==> config.mk <==
export PLATFORM = asap7
export DESIGN_NAME = digit_serial_adder
export DESIGN_NICKNAME = d
export VERILOG_FILES = /design/src/rtl/digit_serial_adder_pkg.sv /design/src/rtl/digit_adder.sv /design/src/rtl/digit_serial_adder.sv
export SDC_FILE = /design/constraint.sdc
export NUM_CORES = 1
export LEC_CHECK = 0
export BUFFER_PORTS_ARGS = -buffer_cell BUFx2_ASAP7_75t_R
export CELL_PAD_IN_SITES_DETAIL_PLACEMENT = 0
export CELL_PAD_IN_SITES_GLOBAL_PLACEMENT = 2
export CORE_MARGIN = 1
export CORE_UTILIZATION = 37
export CORNER = TC
export CTS_CLUSTER_DIAMETER = 8
export DETAILED_ROUTE_END_ITERATION = 16
export PLACE_DENSITY = 0.87
export SLEW_MARGIN = 20
export SYNTH_ARGS = -nofsm -noshare
export SYNTH_HDL_FRONTEND = slang
export SYNTH_SLANG_ARGS = --single-unit
==> constraint.sdc <==
# times in ps, capacitances in fF
create_clock -name clk -period 470 [get_ports clk]
set_input_delay 94 -clock clk [delete_from_list [all_inputs] [get_ports clk]]
set_output_delay 94 -clock clk [all_outputs]
set_load 5 [all_outputs]
==> src/rtl/digit_serial_adder_pkg.sv <==
// Shared types and sizing helpers for the digit-serial adder.
// Optional overflow flag is gated by DIGIT_SERIAL_ADDER_OVF_EN.
package digit_serial_adder_pkg;

  localparam int unsigned DEF_WIDTH = 16;
  localparam int unsigned DEF_DIGIT = 4;

  typedef enum logic [1:0] {
    IDLE = 2'd0,
    RUN  = 2'd1,
    DONE = 2'd2
  } state_t;

  function automatic int unsigned digits_of(
    input int unsigned w,
    input int unsigned d
  );
    return w / d;
  endfunction

  function automatic int unsigned cnt_width(
    input int unsigned n
  );
    return (n <= 1) ? 1 : $clog2(n);
  endfunction

endpackage

==> src/rtl/digit_adder.sv <==
// DIGIT-wide combinational ripple-carry slice built from full adders.
// Reused per cycle by the digit-serial adder datapath.
module digit_adder
  import digit_serial_adder_pkg::*;
#(
  parameter int unsigned DIGIT = DEF_DIGIT
) (
  input  logic [DIGIT-1:0] x,
  input  logic [DIGIT-1:0] y,
  input  logic             ci,
  output logic [DIGIT-1:0] s,
  output logic             co
);

  logic [DIGIT:0] c;

  assign c[0] = ci;

  for (genvar i = 0; i < DIGIT; i++) begin : g_fa
    assign s[i]   = x[i] ^ y[i] ^ c[i];
    assign c[i+1] = (x[i] & y[i])
                  | (x[i] & c[i])
                  | (y[i] & c[i]);
  end

  assign co = c[DIGIT];

endmodule

==> src/rtl/digit_serial_adder.sv <==
// Multi-cycle WIDTH-bit adder, one DIGIT-bit slice per clock, LSB first.
// Define DIGIT_SERIAL_ADDER_OVF_EN to add the signed overflow output.
module digit_serial_adder
  import digit_serial_adder_pkg::*;
#(
  parameter int unsigned WIDTH = DEF_WIDTH,
  parameter int unsigned DIGIT = DEF_DIGIT
) (
  input  logic             clk,
  input  logic             rst_n,
  input  logic             in_valid,
  output logic             in_ready,
  input  logic [WIDTH-1:0] a,
  input  logic [WIDTH-1:0] b,
  input  logic             cin,
  output logic             out_valid,
  input  logic             out_ready,
  output logic [WIDTH-1:0] sum,
  output logic             carry_out
`ifdef DIGIT_SERIAL_ADDER_OVF_EN
  ,
  output logic             ovf
`endif
);

  localparam int unsigned DIGITS = digits_of(WIDTH, DIGIT);
  localparam int unsigned CW     = cnt_width(DIGITS);
  localparam logic [CW-1:0] LAST = CW'(DIGITS - 1);

  if ((WIDTH % DIGIT) != 0 || WIDTH < DIGIT) begin : g_bad_cfg
    $error("WIDTH must be a nonzero multiple of DIGIT");
  end

  state_t state_q, state_d;

  logic [WIDTH-1:0] a_q, a_d;
  logic [WIDTH-1:0] b_q, b_d;
  logic [WIDTH-1:0] sum_q, sum_d;
  logic             carry_q, carry_d;
  logic [CW-1:0]    idx_q, idx_d;

  logic             accept;
  logic             running;
  logic             last;
  logic [DIGIT-1:0] slice_x;
  logic [DIGIT-1:0] slice_y;
  logic [DIGIT-1:0] slice_s;
  logic             slice_co;
  int unsigned      off;

  // Single shared slice; the digit mux picks the active operand digit.
  digit_adder #(
    .DIGIT (DIGIT)
  ) u_slice (
    .x  (slice_x),
    .y  (slice_y),
    .ci (carry_q),
    .s  (slice_s),
    .co (slice_co)
  );

  always_ff @(posedge clk or negedge rst_n) begin
    if (!rst_n) begin
      state_q <= IDLE;
    end else begin
      state_q <= state_d;
    end
  end

  always_comb begin
    state_d = state_q;
    unique case (state_q)
      IDLE:    if (in_valid) state_d = RUN;
      RUN:     if (last) state_d = DONE;
      DONE:    if (out_ready) state_d = IDLE;
      default: state_d = IDLE;
    endcase
  end

  always_comb begin
    in_ready  = (state_q == IDLE);
    out_valid = (state_q == DONE);
  end

  assign accept  = in_valid && in_ready;
  assign running = (state_q == RUN);
  assign last    = (idx_q == LAST);

  always_comb begin
    off     = int'(idx_q) * DIGIT;
    slice_x = a_q[off +: DIGIT];
    slice_y = b_q[off +: DIGIT];
  end

  always_comb begin
    a_d     = a_q;
    b_d     = b_q;
    sum_d   = sum_q;
    carry_d = carry_q;
    idx_d   = idx_q;
    unique case (1'b1)
      accept: begin
        a_d     = a;
        b_d     = b;
        carry_d = cin;
        sum_d   = '0;
        idx_d   = '0;
      end
      running: begin
        sum_d[off +: DIGIT] = slice_s;
        carry_d = slice_co;
        idx_d   = last ? '0 : idx_q + 1'b1;
      end
      default: ;
    endcase
  end

  always_ff @(posedge clk or negedge rst_n) begin
    if (!rst_n) begin
      a_q     <= '0;
      b_q     <= '0;
      sum_q   <= '0;
      carry_q <= 1'b0;
      idx_q   <= '0;
    end else begin
      a_q     <= a_d;
      b_q     <= b_d;
      sum_q   <= sum_d;
      carry_q <= carry_d;
      idx_q   <= idx_d;
    end
  end

  assign sum       = sum_q;
  assign carry_out = carry_q;

`ifdef DIGIT_SERIAL_ADDER_OVF_EN
  logic ovf_q, ovf_d;

  // Sampled on the final digit, when sum_d already holds the result MSB.
  always_comb begin
    ovf_d = ovf_q;
    if (accept) begin
      ovf_d = 1'b0;
    end else if (running && last) begin
      ovf_d = (a_q[WIDTH-1] == b_q[WIDTH-1])
           && (sum_d[WIDTH-1] != a_q[WIDTH-1]);
    end
  end

  always_ff @(posedge clk or negedge rst_n) begin
    if (!rst_n) begin
      ovf_q <= 1'b0;
    end else begin
      ovf_q <= ovf_d;
    end
  end

  assign ovf = ovf_q;
`endif

endmodule

==> results of run 1 <==
==> area by class of cell <==
class                      count  area share (%)
sequential                    53           42.64
timing repair buffer          59           9.375
clock buffer                   6           1.145
clock inverter                 1          0.1856
inverter                      34           3.218
tap                           74           4.579
tie                           53           4.920
multi-input combinational    161           33.94
==> metrics by stage <==
stage / worst slack [ps] / hold slack, ps / util, %
5_1_grt: 31.50 / 41.48 / 46.22
6_report: 58.55 / 46.25 / 46.22
3_5_place_dp: 56.76 / 57.74 / 45.60
2_1_floorplan: 53.32 / 55.70 / -
4_1_cts: 51.82 / 45.16 / 46.22
3_3_place_gp: 65.71 / 57.99 / 45.60
==> final timing paths <==
kind / from / endpoint / slack (ps)
max: idx_q[1] / sum[2] / 59
min: b[0] / b_q[0] / 46
max reg2reg: idx_q[1] / sum[2] / 59
min reg2reg: sum[15] / sum[15] / 56
max in group asynchronous: rst_n / b_q[2] / 348
min in group asynchronous: rst_n / carry_out / 79
==> synth_stat cells <==
| cell type | n |
|---|---|
| DFFASRHQNx1 | 53 |
| AO21x1 | 42 |
| INVx1 | 33 |
| NOR2x1 | 26 |
| AND2x2 | 15 |
| NAND2x1 | 15 |
| BUFx2 | 12 |
| OAI21x1 | 12 |
| OR3x1 | 11 |
| OAI22x1 | 9 |
| OA211x2 | 8 |
| OR2x2 | 6 |
| OA21x2 | 4 |
| BUFx3 | 3 |
| FAx1 | 3 |
| AO21x2 | 2 |
| AOI21x1 | 2 |
| AND3x1 | 1 |
| AO32x1 | 1 |
| AOI22x1 | 1 |
| BUFx6f | 1 |
| INVx3 | 1 |
| MAJx2 | 1 |
| TIEHIx1 | 1 |
| XNOR2x1 | 1 |
| XOR2x1 | 1 |
==> worst max-delay path: cells and delay by family (launching register included) <==
| family | cells | cell delay, ps |
|---|---|---|
| adders and majority gates | 3 | 131 |
| DFF | 1 | 106 |
| buffers and inverters | 3 | 93 |
| AOI/OAI and AO/OA | 3 | 62 |
==> per-layer routing <==
| metal | vias up | wire length, um | global-route usage, % |
|---|---|---|---|
| M7 | - | 0 | 0 |
| M6 | 0 | 0 | 0 |
| M1 | 998 | - | - |
| M2 | 1442 | 306 | 15.17 |
| M3 | 128 | 325 | 11.58 |
| M5 | 0 | 17 | 1.354 |
| M4 | 25 | 68 | 2.513 |
==> power groups by stage <==
stage	registers [mW]	logic (mW)	clock network (mW)
6_report	0.262	0.463	0.0598
5_1_grt	0.267	0.491	0.0642
4_1_cts	0.263	0.467	0.0614
3_5_place_dp	0.268	0.467	0
3_3_place_gp	0.268	0.462	0
2_1_floorplan	0.254	0.414	0
==> sequential cells by signal, summed over array words and instances (netlist names) <==
| name | flops |
|---|---|
| state_q | 2 |
| a_q | 16 |
| carry_out | 1 |
| sum | 16 |
| idx_q | 2 |
| b_q | 16 |
==> cells by family after synthesis <==
| group | share of synthesized area, % |
|---|---|
| and+or+nand+nor | 16.63 |
| xor gates and xnor gates | 0.8989 |
| AOI/OAI and AO/OA | 21.65 |
| DFF | 51.61 |
| other | 0.1124 |
| buffers and inverters | 7.191 |
| adders and majority gates | 1.910 |
==> cell usage in the layout (no fill, tap or decap) <==
master,instances
AND2x2,15
AND3x1,1
AO21x1,42
AO21x2,2
AO32x1,1
AOI21x1,2
AOI22x1,1
BUFx2,60
BUFx3,3
BUFx6f,1
BUFx8,1
DFFASRHQNx1,53
FAx1,3
INVx1,33
INVx3,1
INVx4,1
MAJx2,1
NAND2x1,15
NOR2x1,26
OA211x2,8
OA21x2,4
OAI21x1,12
OAI22x1,9
OR2x2,6
OR3x1,11
TIEHIx1,53
XNOR2x1,1
XOR2x1,1
==> results.sh, run 1 <==
export IMPL_htreeDepth=2
export IMPL_die_h_um=12.26
export IMPL_drt_iter0_markers=75
export IMPL_power_leakage_nw=28.24
export IMPL_cts_tree="built"
export IMPL_dp_cells=434
export IMPL_comb_power_share_pct=59.0
export IMPL_cts_resized_gates=0
export IMPL_crit_top_cell="FAx1"
export IMPL_slowest_delay_ps=106
export IMPL_fin_crit_sh_pct=87.54
export IMPL_critPathLaunchType="flip-flop"
export IMPL_rsz0062_at_grt="no"
export IMPL_worstPathRequired_ps=508
export IMPL_multiInputGateArea_um2=15.99
export IMPL_avgSynthCellArea_um2=0.1469
export IMPL_ant_nets=0
export IMPL_min_path_cells=2
export IMPL_syn_inst=265
export IMPL_diodes=0
export IMPL_status="finished, final reports clean"
export IMPL_wirelength_um=718
export IMPL_ys_seq_area_share_pct=51.61
export IMPL_ys_types=26
export IMPL_hold_viol_final=0
export IMPL_yosys_area_top_type="DFFASRHQNx1"
export IMPL_setup_viol=0
export IMPL_regArea_um2=20.09
export IMPL_p_per_area_nw_per_um2=16660
export IMPL_synth_top_area_share_pct=51.61
export IMPL_seq_power_share_pct=33.4
export IMPL_rr_worst_depth=9
export IMPL_swShare_pct=45.82
export IMPL_synth_area_leaders="DFFASRHQNx1, AO21x1, NOR2x1"
export IMPL_ir_worst_vdd_uv=4926
export IMPL_crit_slowest_cell="DFFASRHQNx1"
export IMPL_dpl_instance_area_um2=46.50
export IMPL_final_setup_tns_ps=0
export IMPL_core_area_um2=102.0
export IMPL_port_buffers=55
export IMPL_maxSlewHeadroom_pct=27.44
export IMPL_arrival_ps=450
export IMPL_dieWidth_um=12.26
export IMPL_cp_max_fo=11
export IMPL_final_area_um2=47.12
export IMPL_io_pins=56
export IMPL_layout_drive_gt1_share_pct=28.07
export IMPL_grt_pass1_wl_um=1219
export IMPL_grtUsageTotal_pct=6.209
export IMPL_route_vias_total=2593
export IMPL_fmax_ghz=2.430
export IMPL_netSwitchingPower_mw=0.3597
export IMPL_total_power_mw=0.7851
export IMPL_hold_class="input pin to flip-flop"
export IMPL_area_growth_pct=21.05
export IMPL_root_buffer="BUFx2"
export IMPL_fill_cells=531
export IMPL_p_int_mw=0.4254
export IMPL_gp_congestion=0.5261
export IMPL_drt_pass1_iter_count=4
export IMPL_nNetsFinal=407
export IMPL_clock_sink_count=53
export IMPL_drv_cap=0
export IMPL_cts_setup_buffers=0
export IMPL_rows=37
export IMPL_tightest_slew_ps=232.2
export IMPL_finalClockSkew_ps=7.001
export IMPL_place_detailed_hpwl_um=540
export IMPL_clock_latency_ps=59
export IMPL_holdBufCountCts=0
export IMPL_grt_pass1_vias=2505
export IMPL_die_area_um2=150.2
export IMPL_yosys_warnings=1
export IMPL_cp_cell_sequence="INVx3 -> OAI21x1 -> AO21x1 -> FAx1 -> INVx1 -> FAx1 -> FAx1 -> INVx1 -> OAI21x1"
export IMPL_drc=0
export IMPL_clk_pin_slew_worst_paths_ps=48
export IMPL_routedWlPerCell_um=1.628
export IMPL_vias_per_cell=5.880
export IMPL_finalNonFillerCells=441
export IMPL_clockPowerShare_pct=7.6
export IMPL_cts_buffer_depth=2
export IMPL_crit_path_end_kind="flip-flop"
export IMPL_overflow=0
export IMPL_worst_setup_path_type="flip-flop to flip-flop"
export IMPL_slew_violations=0
export IMPL_synth_cell_area_um2=38.93
export IMPL_start_util_pct=38.18
export IMPL_cts_buffers_inserted=5
export IMPL_grt_max_degree=58
export IMPL_yosys_register_bits=53
export IMPL_min_period_ps=411.5
Note: power is estimated with default switching activity, not from simulation.
==> run 2: changes to the inputs <==
--- a/config.mk
+++ b/config.mk
@@ -13,7 +13,7 @@
 export CORNER = TC
 export CTS_CLUSTER_DIAMETER = 8
 export DETAILED_ROUTE_END_ITERATION = 16
-export PLACE_DENSITY = 0.87
+export PLACE_DENSITY = 0.81
 export SLEW_MARGIN = 20
 export SYNTH_ARGS = -nofsm -noshare
 export SYNTH_HDL_FRONTEND = slang
==> constraint.sdc (replaced) <==
# times in ps, capacitances in fF
create_clock -name clk -period 460 [get_ports clk]
set_input_delay 92 -clock clk [delete_from_list [all_inputs] [get_ports clk]]
set_output_delay 92 -clock clk [all_outputs]
set_load 5 [all_outputs]
==> run 2 against run 1 <==
Global-route usage hardly changed. Non-clock buffer count is 2 higher. Largest power group unchanged. Register-to-register slack worse by 9 ps. Cell area is 1.5% higher.
==> results.sh, run 2 (synthesis gave the netlist of run 1 again) <==
export IMPL_status="finished, final reports clean"
export IMPL_min_period_ps=410.9
export IMPL_rows=37
export IMPL_root_buffer="BUFx2"
export IMPL_htreeDepth=2
export IMPL_port_buffers=55
export IMPL_overflow=0
export IMPL_ir_worst_vdd_uv=4698
export IMPL_fin_crit_sh_pct=89.33
export IMPL_cts_tree="built"
export IMPL_drt_iter0_markers=88
export IMPL_finalClockSkew_ps=7.925
export IMPL_arrival_ps=457
export IMPL_ant_nets=0
export IMPL_hold_viol_final=0
export IMPL_place_detailed_hpwl_um=548.4
export IMPL_wirelength_um=735
export IMPL_grt_max_degree=54
export IMPL_fmax_ghz=2.434
export IMPL_hold_class="input pin to asynchronous set/reset pin"
export IMPL_routedWlPerCell_um=1.655
export IMPL_drt_pass1_iter_count=3
export IMPL_drv_cap=0
export IMPL_ff2ff_setup_slack_ps=49
export IMPL_io_pins=56
export IMPL_mostFrequentLayoutCell="BUFx2"
export IMPL_maxSlewHeadroom_pct=43.87
export IMPL_nNetsFinal=409
export IMPL_clock_sink_count=53
export IMPL_final_cell_mix="BUFx2, DFFASRHQNx1, TIEHIx1"
export IMPL_crit_path_end_kind="flip-flop"
export IMPL_cts_resized_gates=0
export IMPL_area_growth_pct=22.88
export IMPL_seq_power_share_pct=32.8
export IMPL_grtUsageTotal_pct=6.229
export IMPL_setup_viol=0
export IMPL_cts_setup_buffers=0
export IMPL_rsz0062_at_grt="no"
export IMPL_worstPathRequired_ps=506
export IMPL_start_util_pct=38.18
export IMPL_p_int_mw=0.4386
export IMPL_clk_pin_slew_worst_paths_ps=51
export IMPL_route_vias_total=2565
export IMPL_cts_buffers_inserted=5
export IMPL_drc=0
export IMPL_holdBufCountCts=0
export IMPL_total_power_mw=0.8101
export IMPL_p_per_area_nw_per_um2=16940
export IMPL_layout_drive_gt1_share_pct=28.65
export IMPL_cp_max_fo=16
export IMPL_power_leakage_nw=29.39
export IMPL_comb_power_share_pct=59.1
export IMPL_gp_congestion=0.5345
export IMPL_final_setup_tns_ps=0
export IMPL_worst_setup_path_type="flip-flop to flip-flop"
export IMPL_clockPowerShare_pct=8.0
export IMPL_dieWidth_um=12.26
export IMPL_grt_pass1_vias=2447
export IMPL_tightest_slew_ps=179.6
export IMPL_slew_violations=0
export IMPL_die_h_um=12.26
export IMPL_diodes=0
export IMPL_fill_cells=586
export IMPL_swShare_pct=45.86
export IMPL_netSwitchingPower_mw=0.3715
export IMPL_cts_buffer_depth=2
export IMPL_clock_latency_ps=61
export IMPL_critPathLaunchType="flip-flop"
export IMPL_core_area_um2=102.0
export IMPL_die_area_um2=150.2
export IMPL_vias_per_cell=5.777
export IMPL_grt_pass1_wl_um=1202
[run 2: area by class of cell]
class	count	area [um^2]	area share, %
timing repair buffer	61	5.059	10.58
clock buffer	6	0.5395	1.128
tie	53	2.318	4.846
sequential	53	20.09	42.00
clock inverter	2	0.1604	0.3353
tap	74	2.158	4.511
inverter	34	1.516	3.170
multi-input combinational	161	15.99	33.43
[run 2: final timing paths]
check                         start  endpoint  cells past startpoint
max                        idx_q[1]    sum[2]                     10
max reg2reg                idx_q[1]    sum[2]                     10
min                           rst_n   a_q[14]                      1
min in group clk               a[0]    a_q[0]                      2
max in group asynchronous     rst_n   b_q[10]                      3
min reg2reg                  sum[4]    sum[4]                      1
[run 2: power groups by stage]
stage,combinational [mW],sequential [mW],clock [mW]
finish,0.479,0.266,0.0652
global route,0.505,0.271,0.0701
CTS,0.482,0.267,0.0664
detailed placement,0.481,0.272,0
global placement,0.479,0.273,0
floorplan,0.423,0.259,0
[run 2: critical path: stages (launching register included)]
cell and delay (ps):
DFFASRHQNx1 86, BUFx6f 34, NAND2x1 10, OA211x2 35, AO21x1 28, FAx1 25, INVx1 19, FAx1 35
FAx1 71, INVx1 31, OAI21x1 19
[run 2: through the flow]
stage               instances  utilization, %  hold slack [ps]  setup WS (ps)  instance area (um^2)
floorplan                 317               -            55.70          43.32                 41.20
global placement          434           45.72            58.15          53.80                 46.61
detailed placement        434           45.72            58.00          50.50                 46.61
CTS                       442           46.40            41.23          49.29                 47.31
global route              444           46.92            26.04          29.35                 47.84
finish                    444           46.92            29.39          49.10                 47.84
[run 2: per-layer routing]
metal | vias up | GRT usage (%) | routed length, um
M7 | - | 0 | 0
M6 | 0 | 0 | 0
M5 | 0 | 1.962 | 30
M4 | 31 | 2.433 | 65
M3 | 120 | 11.72 | 338
M2 | 1411 | 14.61 | 301
M1 | 1003 | - | -
==> run 3: changes to the inputs <==
--- a/config.mk
+++ b/config.mk
@@ -14,6 +14,7 @@
 export CTS_CLUSTER_DIAMETER = 8
 export DETAILED_ROUTE_END_ITERATION = 16
 export PLACE_DENSITY = 0.81
+export REMOVE_ABC_BUFFERS = 1
 export SLEW_MARGIN = 20
 export SYNTH_ARGS = -nofsm -noshare
 export SYNTH_HDL_FRONTEND = slang
==> run 3 against run 2 <==
Global-route usage decreased by 0.064 points. Die area unchanged. Clock power increased by 13%. Flip-flop and latch count unchanged. Critical endpoint is now sum[9].
==> results.sh, run 3 (synthesis gave the netlist of run 1 again) <==
export IMPL_comb_power_share_pct=58.2
export IMPL_m2_length_um=306
export IMPL_cts_buffer_depth=2
export IMPL_worst_setup_path_type="flip-flop to flip-flop"
export IMPL_critPathLaunchType="flip-flop"
export IMPL_clk_pin_slew_worst_paths_ps=46
export IMPL_wirelength_um=732
export IMPL_vias_per_cell=5.827
export IMPL_root_buffer="BUFx2"
export IMPL_p_per_area_nw_per_um2=17100
export IMPL_maxSlewHeadroom_pct=41.53
export IMPL_fill_cells=586
export IMPL_gp_congestion=0.5594
export IMPL_cts_resized_gates=0
export IMPL_worstPathRequired_ps=499
export IMPL_overflow=0
export IMPL_cp_max_fo=12
export IMPL_fmax_ghz=2.347
export IMPL_dpl_instance_area_um2=46.52
export IMPL_arrival_ps=465
export IMPL_ant_nets=0
export IMPL_place_detailed_hpwl_um=540.3
export IMPL_hold_viol_final=0
export IMPL_final_area_um2=47.90
export IMPL_tightest_slew_ps=187.1
export IMPL_highest_layer="M5"
export IMPL_m3RoutedLength_um=337
export IMPL_core_area_um2=102.0
export IMPL_power_leakage_nw=29.40
export IMPL_ir_worst_vdd_uv=5437
export IMPL_cp_num_buf_inv=2
export IMPL_wl_m4_um=55
export IMPL_cp_top_family="adder cells"
export IMPL_die_area_um2=150.2
export IMPL_drt_iter0_markers=81
export IMPL_rows=37
export IMPL_routedWlPerCell_um=1.645
export IMPL_nNetsFinal=410
export IMPL_port_buffers=55
export IMPL_fin_crit_sh_pct=92.63
export IMPL_final_cell_mix="BUFx2, DFFASRHQNx1, TIEHIx1"
export IMPL_clock_sink_count=53
export IMPL_start_util_pct=38.18
export IMPL_route_vias_total=2593
export IMPL_status="finished, final reports clean"
export IMPL_min_period_ps=426.1
export IMPL_drv_cap=0
export IMPL_area_growth_pct=23.03
export IMPL_grt_pass1_vias=2436
export IMPL_cts_tree="built"
export IMPL_crit_slowest_cell="FAx1"
export IMPL_drt_pass1_iter_count=3
export IMPL_rsz0062_at_grt="no"
export IMPL_netSwitchingPower_mw=0.3712
export IMPL_finalClockSkew_ps=6.684
export IMPL_die_h_um=12.26
export IMPL_mostFrequentLayoutCell="BUFx2"
export IMPL_io_pins=56
export IMPL_p_int_mw=0.4477
export IMPL_holdBufCountCts=0
export IMPL_grt_pass1_wl_um=1191
export IMPL_crit_path_end_kind="flip-flop"
export IMPL_seq_power_share_pct=32.8
export IMPL_dieWidth_um=12.26
export IMPL_grtUsageTotal_pct=6.165
export IMPL_hold_class="input pin to asynchronous set/reset pin"
export IMPL_drc=0
export IMPL_cts_setup_buffers=0
export IMPL_slew_violations=0
export IMPL_diodes=0
export IMPL_clockPowerShare_pct=9.0
export IMPL_slowest_delay_ps=130
export IMPL_clock_latency_ps=58
export IMPL_swShare_pct=45.33
export IMPL_final_setup_tns_ps=0
export IMPL_grt_max_degree=54
export IMPL_cts_buffers_inserted=5
export IMPL_layout_drive_gt1_share_pct=28.84
export IMPL_setup_viol=0
export IMPL_htreeDepth=2
export IMPL_cp_cell_sequence="INVx3 -> OAI21x1 -> AO21x1 -> FAx1 -> INVx1 -> FAx1 -> OAI21x1"
==> run 3: cell count changes in the layout (fill, tap and decap cells not counted), sizes merged <==
cell	previous run	this run
INV	36	34
BUF	67	70
==> run 3: layout make-up <==
cell class                      instances  area, um^2  share of cell area [%]
Multi-Input combinational cell        161       15.99                   33.39
Timing Repair Buffer                   62       4.972                   10.38
Clock buffer                            8      0.8456                   1.766
Sequential cell                        53       20.09                   41.95
Tap cell                               74       2.158                   4.505
Inverter                               34       1.516                   3.166
Tie cell                               53       2.318                   4.840
==> run 3: worst register-to-register path: stages, from the launching register on <==
cell and delay, ps:
DFFASRHQNx1 109, INVx3 44, OAI21x1 18, AO21x1 28, FAx1 25, INVx1 19, FAx1 130, OAI21x1 36
==> run 3: final timing paths <==
path / from / endpoint / slack [ps] / cells after the start
min in group clk: b[2] / b_q[2] / 43 / 2
max: idx_q[1] / sum[9] / 34 / 7
min: rst_n / a_q[5] / 33 / 1
max in group asynchronous: rst_n / sum[8] / 359 / 2
min reg2reg: sum[7] / sum[7] / 56 / 1
max reg2reg: idx_q[1] / sum[9] / 34 / 7
==> run 3: through the flow <==
stage	hold slack (ps)	utilization [%]	power, mW	std cells	setup slack (ps)
3_3_place_gp	58.09	45.63	0.7523	435	42.06
4_1_cts	42.14	46.46	0.8250	443	29.49
3_5_place_dp	58.03	45.63	0.7541	435	36.08
6_report	32.64	46.98	0.8189	445	33.92
5_1_grt	30.79	46.98	0.8561	445	13.31
2_1_floorplan	55.74	-	0.6700	301	15.16
==> run 3: per-layer routing <==
metal / vias to the layer above / global-route usage [%]
M6: 0 / 0
M1: 1004 / -
M7: - / 0
M3: 116 / 11.43
M2: 1441 / 14.71
M5: 0 / 2.239
M4: 32 / 2.085
==> run 3: power by group through the flow <==
stage | clock network (mW) | logic (mW) | registers [mW]
after floorplan | 0 | 0.395 | 0.275
after global placement | 0 | 0.477 | 0.275
after detailed placement | 0 | 0.480 | 0.274
after CTS | 0.0747 | 0.481 | 0.269
after global routing | 0.0780 | 0.505 | 0.273
final | 0.0738 | 0.477 | 0.268
